Note: the PDK is modified. The flow below ran on ASAP7 with modified .lib files, in which the cells' delays, pin capacitances and power were randomly rescaled. The results are therefore not those of the original ASAP7. The other PDK files (.lef, .gds, wire RC) are unchanged.

$ cat src/rtl/wtm_mul_arbiter.sv
`default_nettype none
// ============================================================================
// Module   : wtm_mul_arbiter
// Purpose  : Round-robin arbiter that shares one 2-stage, enable-advanced
//            8x8 mantissa multiplier among NREQ requesters. Each product
//            returns on one valid/ready port with its requester id and tag.
//            A drain FSM stops new grants and waits for the pipe to empty.
// Options  : WTM_ARB_STATS_EN adds saturating busy/stall cycle counters.
// Revision : 1.0 - initial release
// ============================================================================
module wtm_mul_arbiter #(
  parameter  int NREQ = 4,
  parameter  int TAGW = 4,
  localparam int IDW  = $clog2(NREQ)
) (
  input  logic                 clk,
  input  logic                 RST,
  input  logic [NREQ-1:0]      req_valid,
  output logic [NREQ-1:0]      req_ready,
  input  logic [NREQ*8-1:0]    req_a,
  input  logic [NREQ*8-1:0]    req_b,
  input  logic [NREQ*TAGW-1:0] req_tag,
  output logic                 resp_valid,
  input  logic                 resp_ready,
  output logic [IDW-1:0]       resp_id,
  output logic [TAGW-1:0]      resp_tag,
  output logic [15:0]          resp_prod,
  input  logic                 drain_req,
  output logic                 drained,
  output logic                 mul_nRST,
  output logic                 mul_en,
  output logic [7:0]           mul_A,
  output logic [7:0]           mul_B,
  input  logic [15:0]          mul_S,
  input  logic                 mul_done
`ifdef WTM_ARB_STATS_EN
  ,
  output logic [15:0]          stat_busy,
  output logic [15:0]          stat_stall
`endif
);

  typedef enum logic [1:0] {
    ST_RUN     = 2'd0,
    ST_DRAIN   = 2'd1,
    ST_DRAINED = 2'd2
  } state_t;

  state_t          state, state_nx;
  logic            v1, v2;
  logic [IDW-1:0]  id1, id2, last;
  logic [TAGW-1:0] tag1, tag2;
  logic            advance, grant_en, grant_any, grant;
  logic [IDW-1:0]  winner, cand;
  int              idx;

  logic [7:0]      a_arr   [NREQ];
  logic [7:0]      b_arr   [NREQ];
  logic [TAGW-1:0] tag_arr [NREQ];

  for (genvar i = 0; i < NREQ; i++) begin : g_unpack
    assign a_arr[i]   = req_a[i*8 +: 8];
    assign b_arr[i]   = req_b[i*8 +: 8];
    assign tag_arr[i] = req_tag[i*TAGW +: TAGW];
  end

  // The whole pipe moves only when the output slot is empty or being consumed.
  assign advance  = ~v2 | resp_ready;
  assign grant_en = advance & (state == ST_RUN) & ~drain_req & ~RST;
  assign grant    = grant_en & grant_any;

  assign mul_nRST   = ~RST;
  assign mul_en     = advance & ~RST;
  assign resp_valid = v2;
  assign resp_id    = id2;
  assign resp_tag   = tag2;
  assign resp_prod  = mul_S;
  assign drained    = (state == ST_DRAINED);

  // Round-robin search starting one past the last winner.
  always_comb begin
    grant_any = 1'b0;
    winner    = '0;
    cand      = '0;
    idx       = 0;
    for (int k = 1; k <= NREQ; k++) begin
      idx  = (int'(last) + k) % NREQ;
      cand = IDW'(idx);
      if (!grant_any && req_valid[cand]) begin
        grant_any = 1'b1;
        winner    = cand;
      end
    end
  end

  // Drive the accept strobe and the winner's operands into the multiplier.
  always_comb begin
    req_ready = '0;
    mul_A     = '0;
    mul_B     = '0;
    if (grant) begin
      req_ready[winner] = 1'b1;
      mul_A             = a_arr[winner];
      mul_B             = b_arr[winner];
    end
  end

  // Shadow of the multiplier pipe: stage 1 = input regs, stage 2 = S_out.
  always_ff @(posedge clk) begin
    if (RST) begin
      v1   <= 1'b0;
      v2   <= 1'b0;
      id1  <= '0;
      id2  <= '0;
      tag1 <= '0;
      tag2 <= '0;
      last <= IDW'(NREQ - 1);
    end else if (advance) begin
      v2   <= v1;
      id2  <= id1;
      tag2 <= tag1;
      v1   <= grant;
      id1  <= grant ? winner : '0;
      tag1 <= grant ? tag_arr[winner] : '0;
      if (grant) begin
        last <= winner;
      end
    end
  end

  // Drain FSM state register.
  always_ff @(posedge clk) begin
    if (RST) begin
      state <= ST_RUN;
    end else begin
      state <= state_nx;
    end
  end

  // Drain FSM next state; dropping drain_req always returns to RUN.
  always_comb begin
    state_nx = state;
    case (state)
      ST_RUN: begin
        if (drain_req) state_nx = ST_DRAIN;
      end
      ST_DRAIN: begin
        if (!drain_req)       state_nx = ST_RUN;
        else if (!v1 && !v2)  state_nx = ST_DRAINED;
      end
      ST_DRAINED: begin
        if (!drain_req) state_nx = ST_RUN;
      end
      default: state_nx = ST_RUN;
    endcase
  end

`ifdef WTM_ARB_STATS_EN
  // Saturating occupancy and output-stall counters.
  always_ff @(posedge clk) begin
    if (RST) begin
      stat_busy  <= '0;
      stat_stall <= '0;
    end else begin
      if ((v1 | v2) && (stat_busy != 16'hFFFF)) begin
        stat_busy <= stat_busy + 16'd1;
      end
      if ((v2 & ~resp_ready) && (stat_stall != 16'hFFFF)) begin
        stat_stall <= stat_stall + 16'd1;
      end
    end
  end
`endif

`ifndef SYNTHESIS
  // The multiplier's own done flag must track our stage-2 valid.
  a_done_tracks_v2: assert property (@(posedge clk) disable iff (RST)
    mul_en |=> (mul_done == v2));
`endif

endmodule
`default_nettype wire

$ cat config.mk
export PLATFORM = asap7
export DESIGN_NAME = wtm_mul_arbiter
export DESIGN_NICKNAME = d
export VERILOG_FILES = /design/src/rtl/wtm_mul_arbiter.sv
export SDC_FILE = /design/constraint.sdc
export NUM_CORES = 1
export LEC_CHECK = 0
export BC_NLDM_LIB_FILES = /design/modified/asap7sc7p5t_AO_RVT_FF_nldm_211120.lib /design/modified/asap7sc7p5t_INVBUF_RVT_FF_nldm_220122.lib /design/modified/asap7sc7p5t_OA_RVT_FF_nldm_211120.lib /design/modified/asap7sc7p5t_SIMPLE_RVT_FF_nldm_211120.lib /design/modified/asap7sc7p5t_SEQ_RVT_FF_nldm_220123.lib
export BUFFER_PORTS_ARGS = -buffer_cell BUFx2_ASAP7_75t_R
export CAP_MARGIN = 10
export CORE_MARGIN = 1
export CORE_UTILIZATION = 25
export CORNER = BC
export DETAILED_ROUTE_END_ITERATION = 8
export HOLD_SLACK_MARGIN = 10.0
export PLACE_DENSITY = 0.58
export SETUP_SLACK_MARGIN = 2.0
export SLEW_MARGIN = 25
export SYNTH_ARGS = -nofsm -noshare
export SYNTH_HDL_FRONTEND = slang
export SYNTH_SLANG_ARGS = --single-unit
$ cat constraint.sdc
# times in ps, capacitances in fF
create_clock -name clk -period 132 [get_ports clk]
set_input_delay 26.4 -clock clk [delete_from_list [all_inputs] [get_ports clk]]
set_output_delay 26.4 -clock clk [all_outputs]
set_load 2 [all_outputs]
$ cat asap7_excerpts/config.mk
# Some lines of asap7/config.mk
# A value set with ?= is a default, which the design's own settings replace.
export DONT_USE_CELLS          = *x1p*_ASAP7* *xp*_ASAP7*
export DONT_USE_CELLS          += SDF* ICG*
export IO_PLACER_H             ?= M4
export IO_PLACER_V             ?= M5
export MIN_ROUTING_LAYER       ?= M2
export MIN_CLK_ROUTING_LAYER   ?= M4
export MAX_ROUTING_LAYER       ?= M7
$ cat asap7_excerpts/tech.lef
# Some lines of asap7/lef/asap7_tech_1x_201209.lef
LAYER M1
  TYPE ROUTING ;
  DIRECTION VERTICAL ;
  PITCH 0.036 ;
  WIDTH 0.018 ;
END M1
LAYER M2
  TYPE ROUTING ;
  DIRECTION HORIZONTAL ;
  WIDTH 0.018 ;
  PITCH 0.045 0.036 ;
END M2
LAYER M3
  TYPE ROUTING ;
  DIRECTION VERTICAL ;
  PITCH 0.036 ;
  WIDTH 0.018 ;
END M3
LAYER M4
  TYPE ROUTING ;
  DIRECTION HORIZONTAL ;
  PITCH 0.048 ;
  WIDTH 0.024 ;
END M4
LAYER M5
  TYPE ROUTING ;
  DIRECTION VERTICAL ;
  PITCH 0.048 ;
  WIDTH 0.024 ;
END M5
LAYER M6
  TYPE ROUTING ;
  DIRECTION HORIZONTAL ;
  PITCH 0.064 ;
  WIDTH 0.032 ;
END M6
LAYER M7
  TYPE ROUTING ;
  DIRECTION VERTICAL ;
  PITCH 0.064 ;
  WIDTH 0.032 ;
  TYPE ROUTING ;
  DIRECTION VERTICAL ;
END M7
# Some lines of asap7/lef/asap7sc7p5t_28_R_1x_220121a.lef
SITE asap7sc7p5t
  CLASS CORE ;
  SIZE 0.054 BY 0.270 ;
END asap7sc7p5t
$ cat asap7_excerpts/setRC.tcl
# Some lines of asap7/setRC.tcl
# kohm/um and fF/um, for estimates until the routed wires are extracted.
set_layer_rc -layer M2 -resistance 4.62311E-02 -capacitance 1.84542E-01
set_layer_rc -layer M3 -resistance 3.63251E-02 -capacitance 1.53955E-01
set_layer_rc -layer M4 -resistance 2.03083E-02 -capacitance 1.89434E-01
set_layer_rc -layer M5 -resistance 1.93005E-02 -capacitance 1.71593E-01
set_layer_rc -layer M6 -resistance 1.18619E-02 -capacitance 1.76146E-01
set_layer_rc -layer M7 -resistance 1.25311E-02 -capacitance 1.47030E-01
set_wire_rc -signal -resistance 3.23151E-02 -capacitance 1.73323E-01
set_wire_rc -clock -resistance 5.13971E-02 -capacitance 1.44549E-01
$ cat asap7_excerpts/modified/cells.lib
/* modified .lib (not the original values) */
/* An excerpt, not the whole library; the values are the modified ones that the flow read. Cells:
   for some kinds of gate, the type with the most total area after synthesis of the first run. It
   also covers part of the worst setup path after layout of the first run. Some of that path's arcs
   have their delay table, with only the index points near the path's slews and loads. Of an arc's
   conditions, only those that set its delay on the path are kept. The other tables are samples, cut
   to their first index points. Units and nominal conditions, the same in each file, are given once.
   Other cells, attributes and tables are omitted. */
/* /design/modified/asap7sc7p5t_AO_RVT_FF_nldm_211120.lib (modified) */
library (asap7sc7p5t_AO_RVT_FF_nldm_211120) {
  delay_model : table_lookup;
  capacitive_load_unit (1,ff);
  leakage_power_unit : "1pW";
  time_unit : "1ps";
  voltage_unit : "1V";
  nom_voltage : 0.77;
  lu_table_template (delay_template_7x7_x1) {
    variable_1 : input_net_transition;
    variable_2 : total_output_net_capacitance;
  }
  power_lut_template (power_template_7x7_x1) {
    variable_1 : input_transition_time;
    variable_2 : total_output_net_capacitance;
  }
  cell (AO21x1_ASAP7_75t_R) {
    area : 0.08748;
    leakage_power () {
      value : 40.1874;
    }
    pin (Y) {
      direction : output;
      function : "(A1 * A2) + (B)";
      max_capacitance : 46.08;
      internal_power () {
        related_pin : "B";
        when : "(!A1 * !A2)";
        rise_power (power_template_7x7_x1) {
          index_1 ("5, 10, 20");
          index_2 ("0.72, 1.44");
          values ( \
            "0.166914, 0.174767", \
            "0.1589, 0.165361", \
            "0.154207, 0.160064" \
          );
        }
      }
    }
    pin (A1) {
      direction : input;
      capacitance : 0.824611;
    }
    pin (A2) {
      direction : input;
      capacitance : 0.84345;
    }
    pin (B) {
      direction : input;
      capacitance : 0.843836;
    }
  }
  cell (AO22x2_ASAP7_75t_R) {
    area : 0.1458;
    pin (Y) {
      direction : output;
      function : "(A1 * A2) + (B1 * B2)";
      max_capacitance : 92.16;
      timing () {
        related_pin : "A1";
        timing_sense : positive_unate;
        timing_type : combinational;
        when : "(A2 * !B1 * B2)";
        cell_fall (delay_template_7x7_x1) {
          index_1 ("5, 10");
          index_2 ("1.44, 2.88, 5.76");
          values ( \
            "9.62215, 10.8846, 12.9695", \
            "10.2425, 11.5056, 13.5927" \
          );
        }
      }
    }
    pin (A1) {
      direction : input;
      capacitance : 0.761696;
    }
    pin (A2) {
      direction : input;
      capacitance : 0.827849;
    }
    pin (B1) {
      direction : input;
      capacitance : 0.810477;
    }
    pin (B2) {
      direction : input;
      capacitance : 0.862859;
    }
  }
}
/* /design/modified/asap7sc7p5t_INVBUF_RVT_FF_nldm_220122.lib (modified) */
library (asap7sc7p5t_INVBUF_RVT_FF_nldm_211120) {
  lu_table_template (delay_template_7x7_x1) {
    variable_1 : input_net_transition;
    variable_2 : total_output_net_capacitance;
  }
  cell (BUFx2_ASAP7_75t_R) {
    area : 0.0729;
    leakage_power () {
      value : 60.0152;
    }
    pin (Y) {
      direction : output;
      function : "A";
      max_capacitance : 92.16;
    }
    pin (A) {
      direction : input;
      capacitance : 0.68668;
    }
  }
  cell (BUFx6f_ASAP7_75t_R) {
    area : 0.1458;
    pin (Y) {
      direction : output;
      function : "A";
      max_capacitance : 184.32;
      timing () {
        related_pin : "A";
        timing_sense : positive_unate;
        timing_type : combinational;
        cell_fall (delay_template_7x7_x1) {
          index_1 ("5, 10, 20");
          index_2 ("5.76, 11.52, 23.04, 46.08");
          values ( \
            "9.57096, 11.5443, 15.0448, 21.7012", \
            "10.7886, 12.7764, 16.2699, 22.9255", \
            "13.021, 14.9724, 18.464, 25.1372" \
          );
        }
      }
    }
    pin (A) {
      direction : input;
      capacitance : 1.58646;
    }
  }
  cell (INVx1_ASAP7_75t_R) {
    area : 0.04374;
    leakage_power () {
      value : 17.9389;
    }
    pin (Y) {
      direction : output;
      function : "!A";
      max_capacitance : 46.08;
      timing () {
        related_pin : "A";
        timing_sense : negative_unate;
        timing_type : combinational;
        cell_rise (delay_template_7x7_x1) {
          index_1 ("5, 10, 20");
          index_2 ("0.72, 1.44");
          values ( \
            "4.27289, 5.8976", \
            "5.48885, 7.2811", \
            "7.20966, 9.59032" \
          );
        }
      }
    }
    pin (A) {
      direction : input;
      capacitance : 0.943528;
    }
  }
}
/* /design/modified/asap7sc7p5t_OA_RVT_FF_nldm_211120.lib (modified) */
library (asap7sc7p5t_OA_RVT_FF_nldm_211120) {
  lu_table_template (delay_template_7x7_x1) {
    variable_1 : input_net_transition;
    variable_2 : total_output_net_capacitance;
  }
  power_lut_template (power_template_7x7_x1) {
    variable_1 : input_transition_time;
    variable_2 : total_output_net_capacitance;
  }
  cell (OA211x2_ASAP7_75t_R) {
    area : 0.11664;
    leakage_power () {
      value : 73.6129;
    }
    pin (Y) {
      direction : output;
      function : "(A1 * B * C) + (A2 * B * C)";
      max_capacitance : 92.16;
      timing () {
        related_pin : "A1";
        timing_sense : positive_unate;
        timing_type : combinational;
        cell_fall (delay_template_7x7_x1) {
          index_1 ("10, 20, 40");
          index_2 ("1.44, 2.88");
          values ( \
            "17.5365, 19.6348", \
            "19.153, 21.2386", \
            "22.223, 24.3489" \
          );
        }
      }
      internal_power () {
        related_pin : "C";
        when : "(!A1 * A2 * B)";
        rise_power (power_template_7x7_x1) {
          index_1 ("5, 10");
          index_2 ("1.44, 2.88");
          values ( \
            "0.227359, 0.233302", \
            "0.22525, 0.230993" \
          );
        }
      }
    }
    pin (A1) {
      direction : input;
      capacitance : 0.514108;
    }
    pin (A2) {
      direction : input;
      capacitance : 0.541898;
    }
    pin (B) {
      direction : input;
      capacitance : 0.415166;
    }
    pin (C) {
      direction : input;
      capacitance : 0.424898;
    }
  }
}
/* /design/modified/asap7sc7p5t_SIMPLE_RVT_FF_nldm_211120.lib (modified) */
library (asap7sc7p5t_SIMPLE_RVT_FF_nldm_250407) {
  lu_table_template (delay_template_7x7) {
    variable_1 : input_net_transition;
    variable_2 : total_output_net_capacitance;
  }
  cell (AND2x2_ASAP7_75t_R) {
    area : 0.08748;
    cell_leakage_power : 49.3503;
    leakage_power () {
      value : 49.3503;
    }
    pin (Y) {
      direction : output;
      function : "(A * B)";
      max_capacitance : 92.16;
      timing () {
        related_pin : "A";
        timing_sense : positive_unate;
        timing_type : combinational;
        cell_rise (delay_template_7x7) {
          index_1 ("5, 10, 20");
          index_2 ("1.44, 2.88, 5.76");
          values ( \
            "9.23567, 10.8171, 13.5451", \
            "9.85213, 11.432, 14.1564", \
            "10.9523, 12.5406, 15.273" \
          );
        }
      }
    }
    pin (A) {
      direction : input;
      capacitance : 0.593803;
    }
    pin (B) {
      direction : input;
      capacitance : 0.605862;
    }
  }
  cell (NAND2x1_ASAP7_75t_R) {
    area : 0.08748;
    cell_leakage_power : 47.4648;
    leakage_power () {
      value : 47.4648;
    }
    pin (Y) {
      direction : output;
      function : "(!A) + (!B)";
      max_capacitance : 46.08;
    }
    pin (A) {
      direction : input;
      capacitance : 1.46741;
    }
    pin (B) {
      direction : input;
      capacitance : 1.46955;
    }
  }
  cell (NAND2x2_ASAP7_75t_R) {
    area : 0.1458;
    pin (Y) {
      direction : output;
      function : "(!A) + (!B)";
      max_capacitance : 92.16;
      timing () {
        related_pin : "A";
        timing_sense : negative_unate;
        timing_type : combinational;
        cell_fall (delay_template_7x7) {
          index_1 ("5, 10, 20");
          index_2 ("1.44, 2.88");
          values ( \
            "4.90954, 6.22662", \
            "5.63067, 7.09677", \
            "6.57287, 8.26562" \
          );
        }
      }
    }
    pin (A) {
      direction : input;
      capacitance : 2.85476;
    }
    pin (B) {
      direction : input;
      capacitance : 3.02159;
    }
  }
  cell (NOR2x1_ASAP7_75t_R) {
    area : 0.08748;
    cell_leakage_power : 39.9094;
    leakage_power () {
      value : 39.9094;
    }
    pin (Y) {
      direction : output;
      function : "(!A * !B)";
      max_capacitance : 46.08;
      timing () {
        related_pin : "A";
        timing_sense : negative_unate;
        timing_type : combinational;
        cell_rise (delay_template_7x7) {
          index_1 ("5, 10");
          index_2 ("0.72, 1.44, 2.88");
          values ( \
            "3.36357, 4.30004, 6.13166", \
            "3.96774, 4.9341, 6.77489" \
          );
        }
      }
    }
    pin (A) {
      direction : input;
      capacitance : 1.08944;
    }
    pin (B) {
      direction : input;
      capacitance : 1.10419;
    }
  }
  cell (OR2x2_ASAP7_75t_R) {
    area : 0.08748;
    cell_leakage_power : 60.8754;
    leakage_power () {
      value : 60.8754;
    }
    pin (Y) {
      direction : output;
      function : "(A) + (B)";
      max_capacitance : 92.16;
      timing () {
        related_pin : "A";
        timing_sense : positive_unate;
        timing_type : combinational;
        cell_rise (delay_template_7x7) {
          index_1 ("5, 10, 20");
          index_2 ("1.44, 2.88");
          values ( \
            "7.28469, 8.48589", \
            "8.08064, 9.27874", \
            "9.58081, 10.7789" \
          );
        }
      }
    }
    pin (A) {
      direction : input;
      capacitance : 0.72339;
    }
    pin (B) {
      direction : input;
      capacitance : 0.720773;
    }
  }
}
/* /design/modified/asap7sc7p5t_SEQ_RVT_FF_nldm_220123.lib (modified) */
library (asap7sc7p5t_SEQ_RVT_FF_nldm_220123) {
  lu_table_template (delay_template_7x7) {
    variable_1 : input_net_transition;
    variable_2 : total_output_net_capacitance;
  }
  power_lut_template (passive_power_template_7x1) {
    variable_1 : input_transition_time;
  }
  cell (DFFHQNx1_ASAP7_75t_R) {
    area : 0.2916;
    leakage_power () {
      value : 122.065;
    }
    pin (QN) {
      direction : output;
      function : "IQN";
      max_capacitance : 46.08;
    }
    pin (CLK) {
      direction : input;
      capacitance : 0.568991;
      internal_power () {
        when : "(!D * !QN)";
        fall_power (passive_power_template_7x1) {
          index_1 ("5, 10");
          values ( \
            "0.70074, 0.695084" \
          );
        }
      }
    }
    pin (D) {
      direction : input;
      capacitance : 0.677272;
    }
    ff (IQN,IQNN) {
      clocked_on : "CLK";
      next_state : "!D";
    }
  }
  cell (DFFHQNx2_ASAP7_75t_R) {
    area : 0.30618;
    pin (QN) {
      direction : output;
      function : "IQN";
      max_capacitance : 92.16;
      timing () {
        related_pin : "CLK";
        timing_sense : non_unate;
        timing_type : rising_edge;
        cell_rise (delay_template_7x7) {
          index_1 ("10, 20");
          index_2 ("1.44, 2.88, 5.76");
          values ( \
            "24.154, 26.4269, 30.0639", \
            "25.6808, 27.9534, 31.5758" \
          );
        }
      }
    }
    pin (CLK) {
      direction : input;
      capacitance : 0.568935;
    }
    pin (D) {
      direction : input;
      capacitance : 0.677493;
    }
    ff (IQN,IQNN) {
      clocked_on : "CLK";
      next_state : "!D";
    }
  }
}
The following results are with the modified .lib, not the original.
# Yosys cells after proc, flatten, opt, wreduce, memory -nomap -nowiden
# Cells that the tools add are included.
# Widths: inputs -> output; s select.
[word_totals]
reg_bits = 18
inputBits = 105
output_inout_bits = 46
elab_cells = 84
[op_classes]
n_addsub = 4
n_lt_le_gt_ge = 7
eq_ne = 5
mux = 37
n_bitwise = 10
n_reduce_logical = 13
[ops]
columns = ["operator", "count"]
rows = [
  ["$mux 8", 6],
  ["$bmux 8 s2", 2],
  ["$mux 2", 9],
  ["$mux 4", 4],
  ["$lt 2x3->1 const B", 5],
  ["$mux 1", 9],
  ["$bmux 1 s2", 4],
  ["$bmux 4 s2", 1],
  ["$pmux 2 s3", 1],
  ["$and 1x1->1", 5],
  ["$logic_and 1x1->1", 5],
  ["$logic_not 1->1", 5],
  ["$add 2x1->2 const B", 2],
  ["$add 2x2->2 const B", 2],
  ["$ne 2x2->1 const B", 2],
  ["$ge 3x3->1 const B", 1],
  ["$ne 3x3->1 const B", 1],
  ["$not 1->1", 3],
  ["$not 2->3", 1],
  ["$reduce_and 3->1", 1],
  ["$demux 1 s2", 1],
  ["$eq 2x1->1 const B", 1],
  ["$eq 2x2->1 const B", 1],
  ["$ge 2x1->1 const B", 1],
  ["other kinds (3)", 3],
]

# Logic depth before layout (Yosys ltp)
# Gate-level depths: netlist of the first run.
[logic_depth]
depth_word = 18
mapped_depth = 7
depth_no_buf = 5

# Worst setup path before layout of the first run
# No wires, ideal clock.
[synth_timing]
kind = "register -> output"
from = "reg last[0]"
to = "out mul_B[5]"
t_arrival_ps = 119.6
required_ps = 105.6
setup_slack_ps = -14.0
stages_incl_launch_ff = 8
path_buffers = 2
cell_sequence = "DFFHQNx1 NAND2x2 OA211x2 BUFx6f BUFx2 OA211x2 AO21x1 AO22x1"
[synth_via]
elab_chain_len = 18
elab_cells_between_ends = 32
cone_classes = "add/sub (4); mux (20); bitwise (2); reduce/logical (6)"
[synth_lines]
columns = ["item", "line", "rtl"]
rows = [
  ["from (decl)", "51", "logic [IDW-1:0] id1, id2, last;"],
  ["from (signal assigned)", "117", "last <= IDW'(NREQ - 1);"],
  ["from (signal assigned)", "126", "last <= winner;"],
  ["$add 2x1->2", "87", "idx = (int'(last) + k) % NREQ;"],
  ["$bmux 1 s2", "89", "if (!grant_any && req_valid[cand]) begin"],
  ["$mux 1 (implied by the code)", "89", ""],
  ["$mux 1", "89", ""],
  ["$logic_not 1->1", "89", ""],
  ["$logic_and 1x1->1", "89", ""],
  ["$mux 1", "89", ""],
  ["$logic_not 1->1", "89", ""],
  ["$logic_and 1x1->1", "89", ""],
  ["$mux 1", "89", ""],
  ["$logic_not 1->1", "89", ""],
  ["$logic_and 1x1->1", "89", ""],
  ["$mux 2", "89", ""],
  ["$not 2->3 (implied by the code)", "104", "mul_B = b_arr[winner];"],
  ["$bmux 8 s2", "104", ""],
  ["$mux 8 (implied by the code) (2 in a row)", "104", ""],
  ["$mux 8 *", "101", "if (grant) begin"],
  ["to (decl)", "33", "output logic [7:0] mul_B,"],
]
# Every way passes the cells marked *; elsewhere a longest branch is shown, timed or not. The select of a mux whose other input is x is not followed.

# Worst setup path in the final report of the first run
[layout_timing]
from = "reg last[0]"
to = "out mul_B[7]"
# Same word-level chain as after synthesis.

# Use of the excerpt's cells after synthesis of the first run
[synth_cells_by_type]
columns = ["cell", "count", "area_um2"]
rows = [
  ["OA211x2", 52, 6.065],
  ["DFFHQNx1", 18, 5.249],
  ["AO21x1", 42, 3.674],
  ["BUFx2", 39, 2.843],
  ["AND2x2", 12, 1.050],
  ["INVx1", 19, 0.831],
  ["NAND2x1", 9, 0.787],
  ["NOR2x1", 8, 0.700],
  ["BUFx6f", 2, 0.292],
  ["OR2x2", 3, 0.262],
  ["NAND2x2", 1, 0.146],
  ["other types (14)", 42, 5.278],
  ["all cells", 247, 27.177],
]

# Cell delays on the worst setup path of the routed design of the first run
# Loads are pin plus wire capacitance. Wire resistance can move a delay away from a plain table lookup.
[layout_launch]
kind = "register -> output"
launch_clock_arrival_ps = 24.7
[layout_path_arcs]
columns = ["cell", "pins", "edge_in_out", "wire_delay_in_ps", "input_transition_ps", "fanout", "load_fF", "arc_delay_ps", "out_arrival_ps"]
rows = [
  ["DFFHQNx2", "CLK -> QN", "rise -> rise", 0.0, 18.3, 2, 5.26, 30.2, 54.9],
  ["NAND2x2", "A -> Y", "rise -> fall", 1.1, 17.5, 2, 1.39, 6.3, 62.3],
  ["OA211x2", "B -> Y", "fall -> fall", 0.1, 7.0, 3, 4.09, 23.2, 85.5],
  ["BUFx6f", "A -> Y", "fall -> fall", 0.2, 13.7, 22, 16.19, 13.1, 98.8],
  ["OA211x2", "A1 -> Y", "fall -> fall", 4.7, 19.8, 1, 0.92, 18.4, 121.8],
  ["AO21x1", "B -> Y", "fall -> fall", 0.1, 7.3, 1, 0.82, 7.9, 129.8],
  ["AO22x2", "A1 -> Y", "fall -> fall", 0.0, 4.0, 1, 0.82, 8.9, 138.8],
  ["BUFx2", "A -> Y", "fall -> fall", 0.1, 3.4, 1, 2.18, 10.0, 148.8],
]
[layout_capture]
t_arrival_ps = 149.0
required_ps = 105.6
setup_slack_ps = -43.4

The following results are with the modified .lib, not the original.
==> run metrics, run 1 <==
Final Core Density 38.27%; clock-pin slew of the registers on the worst-case setup and hold paths 18 ps; cells after synthesis 247; root buffer cell BUFx2; Sink Count 18; failing checks setup timing; Tcrit/Tclk final 132.9%; Finished Cell Area 40.71 sq um; Initial Utilization 25.55%; run status complete, but fails checks; synthesized cell area 27.18 sq um; vias in the first global route 2870; Layout Cells excl Fill 446; VDD IR-drop max 8034 uV; Ant. Diodes 0; worst hold path class input port to flop; post-DP HPWL 702.6 um; TritonCTS clock tree built; final setup violation count 23; routed wl M3 402 um; Req. time, crit path 106 ps; Max Root-Sink Buffers 2; CTS H-tree lvls 1; Die X 12.43 um; IO Pins 151; DP Cell Count 437; maximum clock rate 5701 MHz; drt pass-1 iters 4; CP peak stage delay 30 ps; startpoint types flop; M2 WL 317 um; Synth cell types 25; Slew @ Worst Pin 29.01 ps; Tot GR Track Use 6.695%; total gr overflow 0; routed vias/inst 6.715; worst-skew pair later-pin latency 25 ps; Slew HR 90.93%; hold_ws 17.25 ps; critical path capture point type primary output; Routed Wire Length 878 um; routed via count 2995; # fillers 575; Syn Area/Cell 0.1100 sq um; P_leak 17.70 nW; Setup Crit Path Kind flop to primary output; min Tclk post-route 175.4 ps; Buf/Inv on CP 2; DRC viols 0; nets 476; Core ar. 106.4 sq um; Post-CTS Hold Fix Bufs 0; I/O Buffers 117; number of synthesized register bits 18; MaxCap Viol Count 0; pin count of the biggest net entering global routing 37; Die Ht 12.43 um; unrepaired setup endpoints after global routing yes; Syn Nets 352; Hold Fails Final Rpt 0; first-pass GRT wire length 1.344 mm; M4 wire len 67 um; DP Worst Slack -26.54 ps; TritonCTS Buffers 3; CP delay by family, top compound AO/OA/AOI/OAI gates; Arr. time, crit path 149 ps; Max FO, Critical Path 22; Slew Limit Fails 0; post-synthesis sequential area ratio 19.31%; PwrDens 19820 mW/mm^2; CP cell instances NAND2x2, OA211x2, BUFx6f, OA211x2, AO21x1, AO22x2, BUFx2; CP max-delay cell DFFHQNx2; wire per inst 1.969 um; antenna viol nets, final 0; yosys warns 1; Iter 0 DRT Violations 77; Crit path top cell by count OA211x2; routability congestion estimate 0.5659; Synth-to-Final Area Change 49.79%; Core Rows 38; share of layout cells above drive strength 1 69.19%; Final WS setup -43.40 ps; Die Area 154.4 sq um; Placed Area 38.87 sq um; clk_skew 2.268 ps
## state kept, by name (all words and copies together) (netlist names)
signal / count
resp_tag: 4
tag1: 4
id1: 2
last: 2
resp_id: 2
state: 2
resp_valid: 1
v1: 1
## path summary, 6_finish.rpt
path                  start        to  slack, ps  cells past startpoint
setup / recovery    last[0]  mul_B[7]        -43                      7
hold / removal    drain_req  state[0]         17                      3
setup reg to reg    last[0]   tag1[1]       -0.7                      7
hold reg to reg    state[1]  state[0]         22                      1
## cells in the final DEF (no fill, tap or decap)
master / n
AO21x1: 42
BUFx4f: 1
AOI21x1: 1
OAI21x1: 2
BUFx3: 37
INVx1: 19
DFFHQNx1: 17
NOR2x2: 1
AOI221x1: 1
AND2x2: 10
OR5x1: 1
BUFx2: 107
AND4x1: 1
AO32x1: 1
AO22x1: 2
AO221x2: 2
AO22x2: 15
DFFHQNx2: 1
NAND2x1: 9
OA211x2: 52
OA21x2: 2
AND3x1: 4
NAND2x2: 1
OR3x1: 2
OR2x4: 1
AO222x2: 1
NOR2x1: 7
AND2x4: 2
BUFx6f: 19
OR2x2: 3
AO221x1: 5
AND3x4: 1
## synthesized netlist by cell type
cell type  count  share of area [%]
NAND2x2        1               0.54
OAI21x1        2               0.86
AO221x2        2                1.2
AO21x1        42                 14
AND2x2        12                3.9
AO221x1        5                2.7
BUFx2         39                 10
AND3x1         5                1.6
OA211x2       52                 22
AO222x2        1               0.64
NOR2x1         8                2.6
INVx1         19                3.1
OR2x2          3               0.97
AND4x1         1               0.38
OR3x1          2               0.64
AO22x1        17                8.2
AO32x1         1               0.43
BUFx6f         2                1.1
AOI221x1       1               0.75
OR2x4          1               0.43
DFFHQNx1      18                 19
OA21x2         2               0.75
NAND2x1        9                2.9
OR5x1          1               0.43
AOI21x1        1               0.43
## through the flow
step / TNS, ps / total power, W
2_1_floorplan: -112.3 / 0.0005622
3_3_place_gp: -526.1 / 0.0006770
6_report: -798.3 / 0.0008070
4_1_cts: -776.6 / 0.0008101
5_1_grt: -884.2 / 0.0008312
3_5_place_dp: -532.4 / 0.0006788
## final cells by class
cell class | instances | area [sq um] | share of cell area (%)
inverter | 19 | 0.8311 | 2.042
multi-input combinational | 169 | 18.47 | 45.38
tap | 76 | 2.216 | 5.444
sequential | 18 | 5.263 | 12.93
timing repair buffer | 160 | 13.63 | 33.49
clock buffer | 4 | 0.2916 | 0.7163
## where the power goes
part,total [W],switching [W],internal (W)
clock network,0.000109,0.0000697,0.0000396
registers,0.000222,0.00000868,0.000213
logic,0.000476,0.000199,0.000277
## cells by family (layout without fill, tap and decap cells)
family | after synthesis | count (layout) | synth area share [%]
AOI/OAI and AO/OA | 126 | 126 | 51.77
and+or+nand+nor | 43 | 43 | 14.32
DFF | 18 | 18 | 19.31
buffers and inverters | 60 | 183 | 14.59
## tightest hold or removal path, cell delays in order
cell    delay, ps
BUFx2           8
BUFx3           8
AND4x1          6
## repair_timing
action / 4_1_cts / 5_1_grt
pin swaps: 20 / 2
gates cloned: 1 / 0
setup buffers: 4 / 0
gates resized for setup: 34 / 0
hold endpoints to repair: 0 / 0
setup endpoints to repair: 23 / 24
## metal layers
| layer | up-vias | GRT usage (%) |
|---|---|---|
| M1 | 1154 | - |
| M2 | 1521 | 14.19 |
| M3 | 213 | 13.37 |
| M4 | 105 | 1.342 |
| M5 | 2 | 3.783 |
| M6 | 0 | 0.04125 |
| M7 | - | 0 |
Power figures use the tool's default switching activity.
==> run 2: changes to the inputs <==
--- a/config.mk
+++ b/config.mk
@@ -11,9 +11,12 @@
 export CORE_MARGIN = 1
 export CORE_UTILIZATION = 25
 export CORNER = BC
+export CTS_BUF_LIST = BUFx4_ASAP7_75t_R
 export DETAILED_ROUTE_END_ITERATION = 8
+export GPL_ROUTABILITY_DRIVEN = 0
 export HOLD_SLACK_MARGIN = 10.0
 export PLACE_DENSITY = 0.58
+export RECOVER_POWER = 100
 export SETUP_SLACK_MARGIN = 2.0
 export SLEW_MARGIN = 25
 export SYNTH_ARGS = -nofsm -noshare
The following results are with the modified .lib, not the original.
==> run 2 against run 1 <==
Cell count did not move. Clock skew fell by 0.71 ps. Sequential power barely moved. The flow still finishes with violations (setup timing).
==> run metrics, run 2 (synthesis gave the netlist of run 1 again) <==
clk_skew 1.562 ps (was 2.268 ps); Req. time, crit path 106 ps (about the same); CP max-delay cell DFFHQNx2 (unchanged); PwrDens 20560 mW/mm^2 (was 19820 mW/mm^2); run status complete, but fails checks (unchanged); Placed Area 38.87 sq um (unchanged); hold_ws 15.07 ps (was 17.25 ps); VDD IR-drop max 9140 uV (was 8034 uV); CP cell instances NAND2x2, OA211x2, BUFx6f, OA211x2, AO21x1, AO22x2, BUFx2 (unchanged); first-pass GRT wire length 1.344 mm (unchanged); critical path capture point type primary output (unchanged); critical hold path startpoint drain_req (unchanged); root buffer cell BUFx4 (was BUFx2); Iter 0 DRT Violations 62 (was 77); Worst Hold Depth 3 (unchanged); worst r2r path cells 7 (unchanged); IO Pins 151 (unchanged); Hold Fails Final Rpt 0 (unchanged); DP Worst Slack -26.54 ps (unchanged); routed vias/inst 6.650 (was 6.715); share of layout cells above drive strength 1 69.19% (unchanged); most frequent cells in the layout BUFx2 (108), OA211x2 (52), AO21x1 (42) (was BUFx2 (107), OA211x2 (52), AO21x1 (42)); Arr. time, crit path 150 ps (was 149 ps); Synth-to-Final Area Change 50.16% (was 49.79%); CP delay by family, top compound AO/OA/AOI/OAI gates (unchanged); MaxCap Viol Count 0 (unchanged); Die Area 154.4 sq um (unchanged); drt pass-1 iters 4 (unchanged); min Tclk post-route 176.8 ps (was 175.4 ps); CTS H-tree lvls 1 (unchanged); vias in the first global route 2871 (was 2870); Final WS setup -44.83 ps (was -43.40 ps); I/O Buffers 117 (unchanged); r2r endpoint tag1[2] (was tag1[1]); worst-skew pair later-pin latency 28 ps (was 25 ps); Crit path top cell by count OA211x2 (unchanged); Slew @ Worst Pin 29.24 ps (was 29.01 ps); total gr overflow 0 (unchanged); antenna viol nets, final 0 (unchanged); Die X 12.43 um (unchanged); Ant. Diodes 0 (unchanged); CP peak stage delay 29 ps (was 30 ps); final setup violation count 21 (was 23); clock-pin slew of the registers on the worst-case setup and hold paths 12 ps (was 18 ps); Setup TNS Final -837.8 ps (was -798.3 ps); commonest non-fill, non-tap cell in the layout BUFx2 (unchanged); post-DP HPWL 702.6 um (unchanged); failing checks setup timing (unchanged); Core Rows 38 (unchanged); Buf/Inv on CP 2 (unchanged); unrepaired setup endpoints after global routing yes (unchanged); Routed Wire Length 877 um (was 878 um); Sink Count 18 (unchanged); flop2flop setup slack -0.8 ps (was -0.7 ps); maximum clock rate 5655 MHz (was 5701 MHz); Finished Cell Area 40.81 sq um (was 40.71 sq um); Setup Crit Path Kind flop to primary output (unchanged); routed via count 2966 (was 2995); P_leak 17.73 nW (was 17.70 nW); Initial Utilization 25.55% (unchanged); Core ar. 106.4 sq um (unchanged); Max Root-Sink Buffers 2 (unchanged); Tot GR Track Use 6.695% (unchanged); Slew Limit Fails 0 (unchanged); FF-to-FF Start last[0] (unchanged); Die Ht 12.43 um (unchanged); WHS Endpoint state[0] (unchanged); wire per inst 1.966 um (was 1.969 um); TritonCTS Buffers 3 (unchanged); pin count of the biggest net entering global routing 37 (unchanged); nets 476 (unchanged); Tcrit/Tclk final 134.0% (was 132.9%); startpoint types flop (unchanged); DRC viols 0 (unchanged); worst hold path class input port to flop (unchanged); Max FO, Critical Path 22 (unchanged); Slew HR 90.86% (was 90.93%); TritonCTS clock tree built (unchanged)
[run 2: cell count changes in the layout (fill, tap and decap cells not counted)]
cell	previous run	this run
BUFx3	37	30
BUFx4f	1	3
BUFx2	107	108
BUFx4	0	4
[run 2: final cells by class]
type | instances | area [sq um]
fillers | 572 | 65.57
clock buffers | 4 | 0.4082
multi-input cells | 169 | 18.47
well taps | 76 | 2.216
flip-flops and latches | 18 | 5.263
repair buffers | 160 | 13.62
inverters | 19 | 0.8311
[run 2: routing by layer]
metal	wire [um]	up-vias	global-route usage (%)
M1	-	1154	-
M2	317	1491	14.19
M3	403	212	13.37
M4	66	107	1.342
M5	90	2	3.783
M6	0	0	0.04125
M7	0	-	0
[run 2: how the worst max path moves through the flow]
stage / start / end / cells past startpoint
floorplan: last[0] / mul_B[5] / 7
finish: last[0] / mul_B[7] / 7
CTS: last[0] / mul_B[7] / 7
global placement: req_valid[1] / mul_A[4] / 8
global route: last[0] / mul_B[7] / 7
detailed placement: req_valid[1] / mul_A[4] / 8
[run 2: per-stage QoR]
stage / total power, W / std cells / util [%]
6_report: 0.0008391 / 446 / 38.36
5_1_grt: 0.0008634 / 446 / 38.36
4_1_cts: 0.0008424 / 446 / 38.38
3_5_place_dp: 0.0006788 / 437 / 36.54
3_3_place_gp: 0.0006770 / 437 / 36.54
2_1_floorplan: 0.0005622 / 247 / -
[run 2: power by group]
part | total [W] | switching (W) | internal, W
clock network | 0.000140 | 0.0000699 | 0.0000706
registers | 0.000223 | 0.00000865 | 0.000214
logic | 0.000476 | 0.000200 | 0.000276
[run 2: what timing repair did]
action	CTS	global route
gates cloned	1	0
endpoints found under the setup margin	23	24
pin swaps	20	2
hold buffers	0	0
setup buffers	4	0
gates resized for setup	34	2
[run 2: worst reg2reg max path, stage by stage (launching register included)]
cell	delay [ps]
DFFHQNx2	29
NAND2x2	7
OA211x2	23
BUFx6f	14
BUFx6f	11
OA211x2	16
OA211x2	16
AO221x2	12
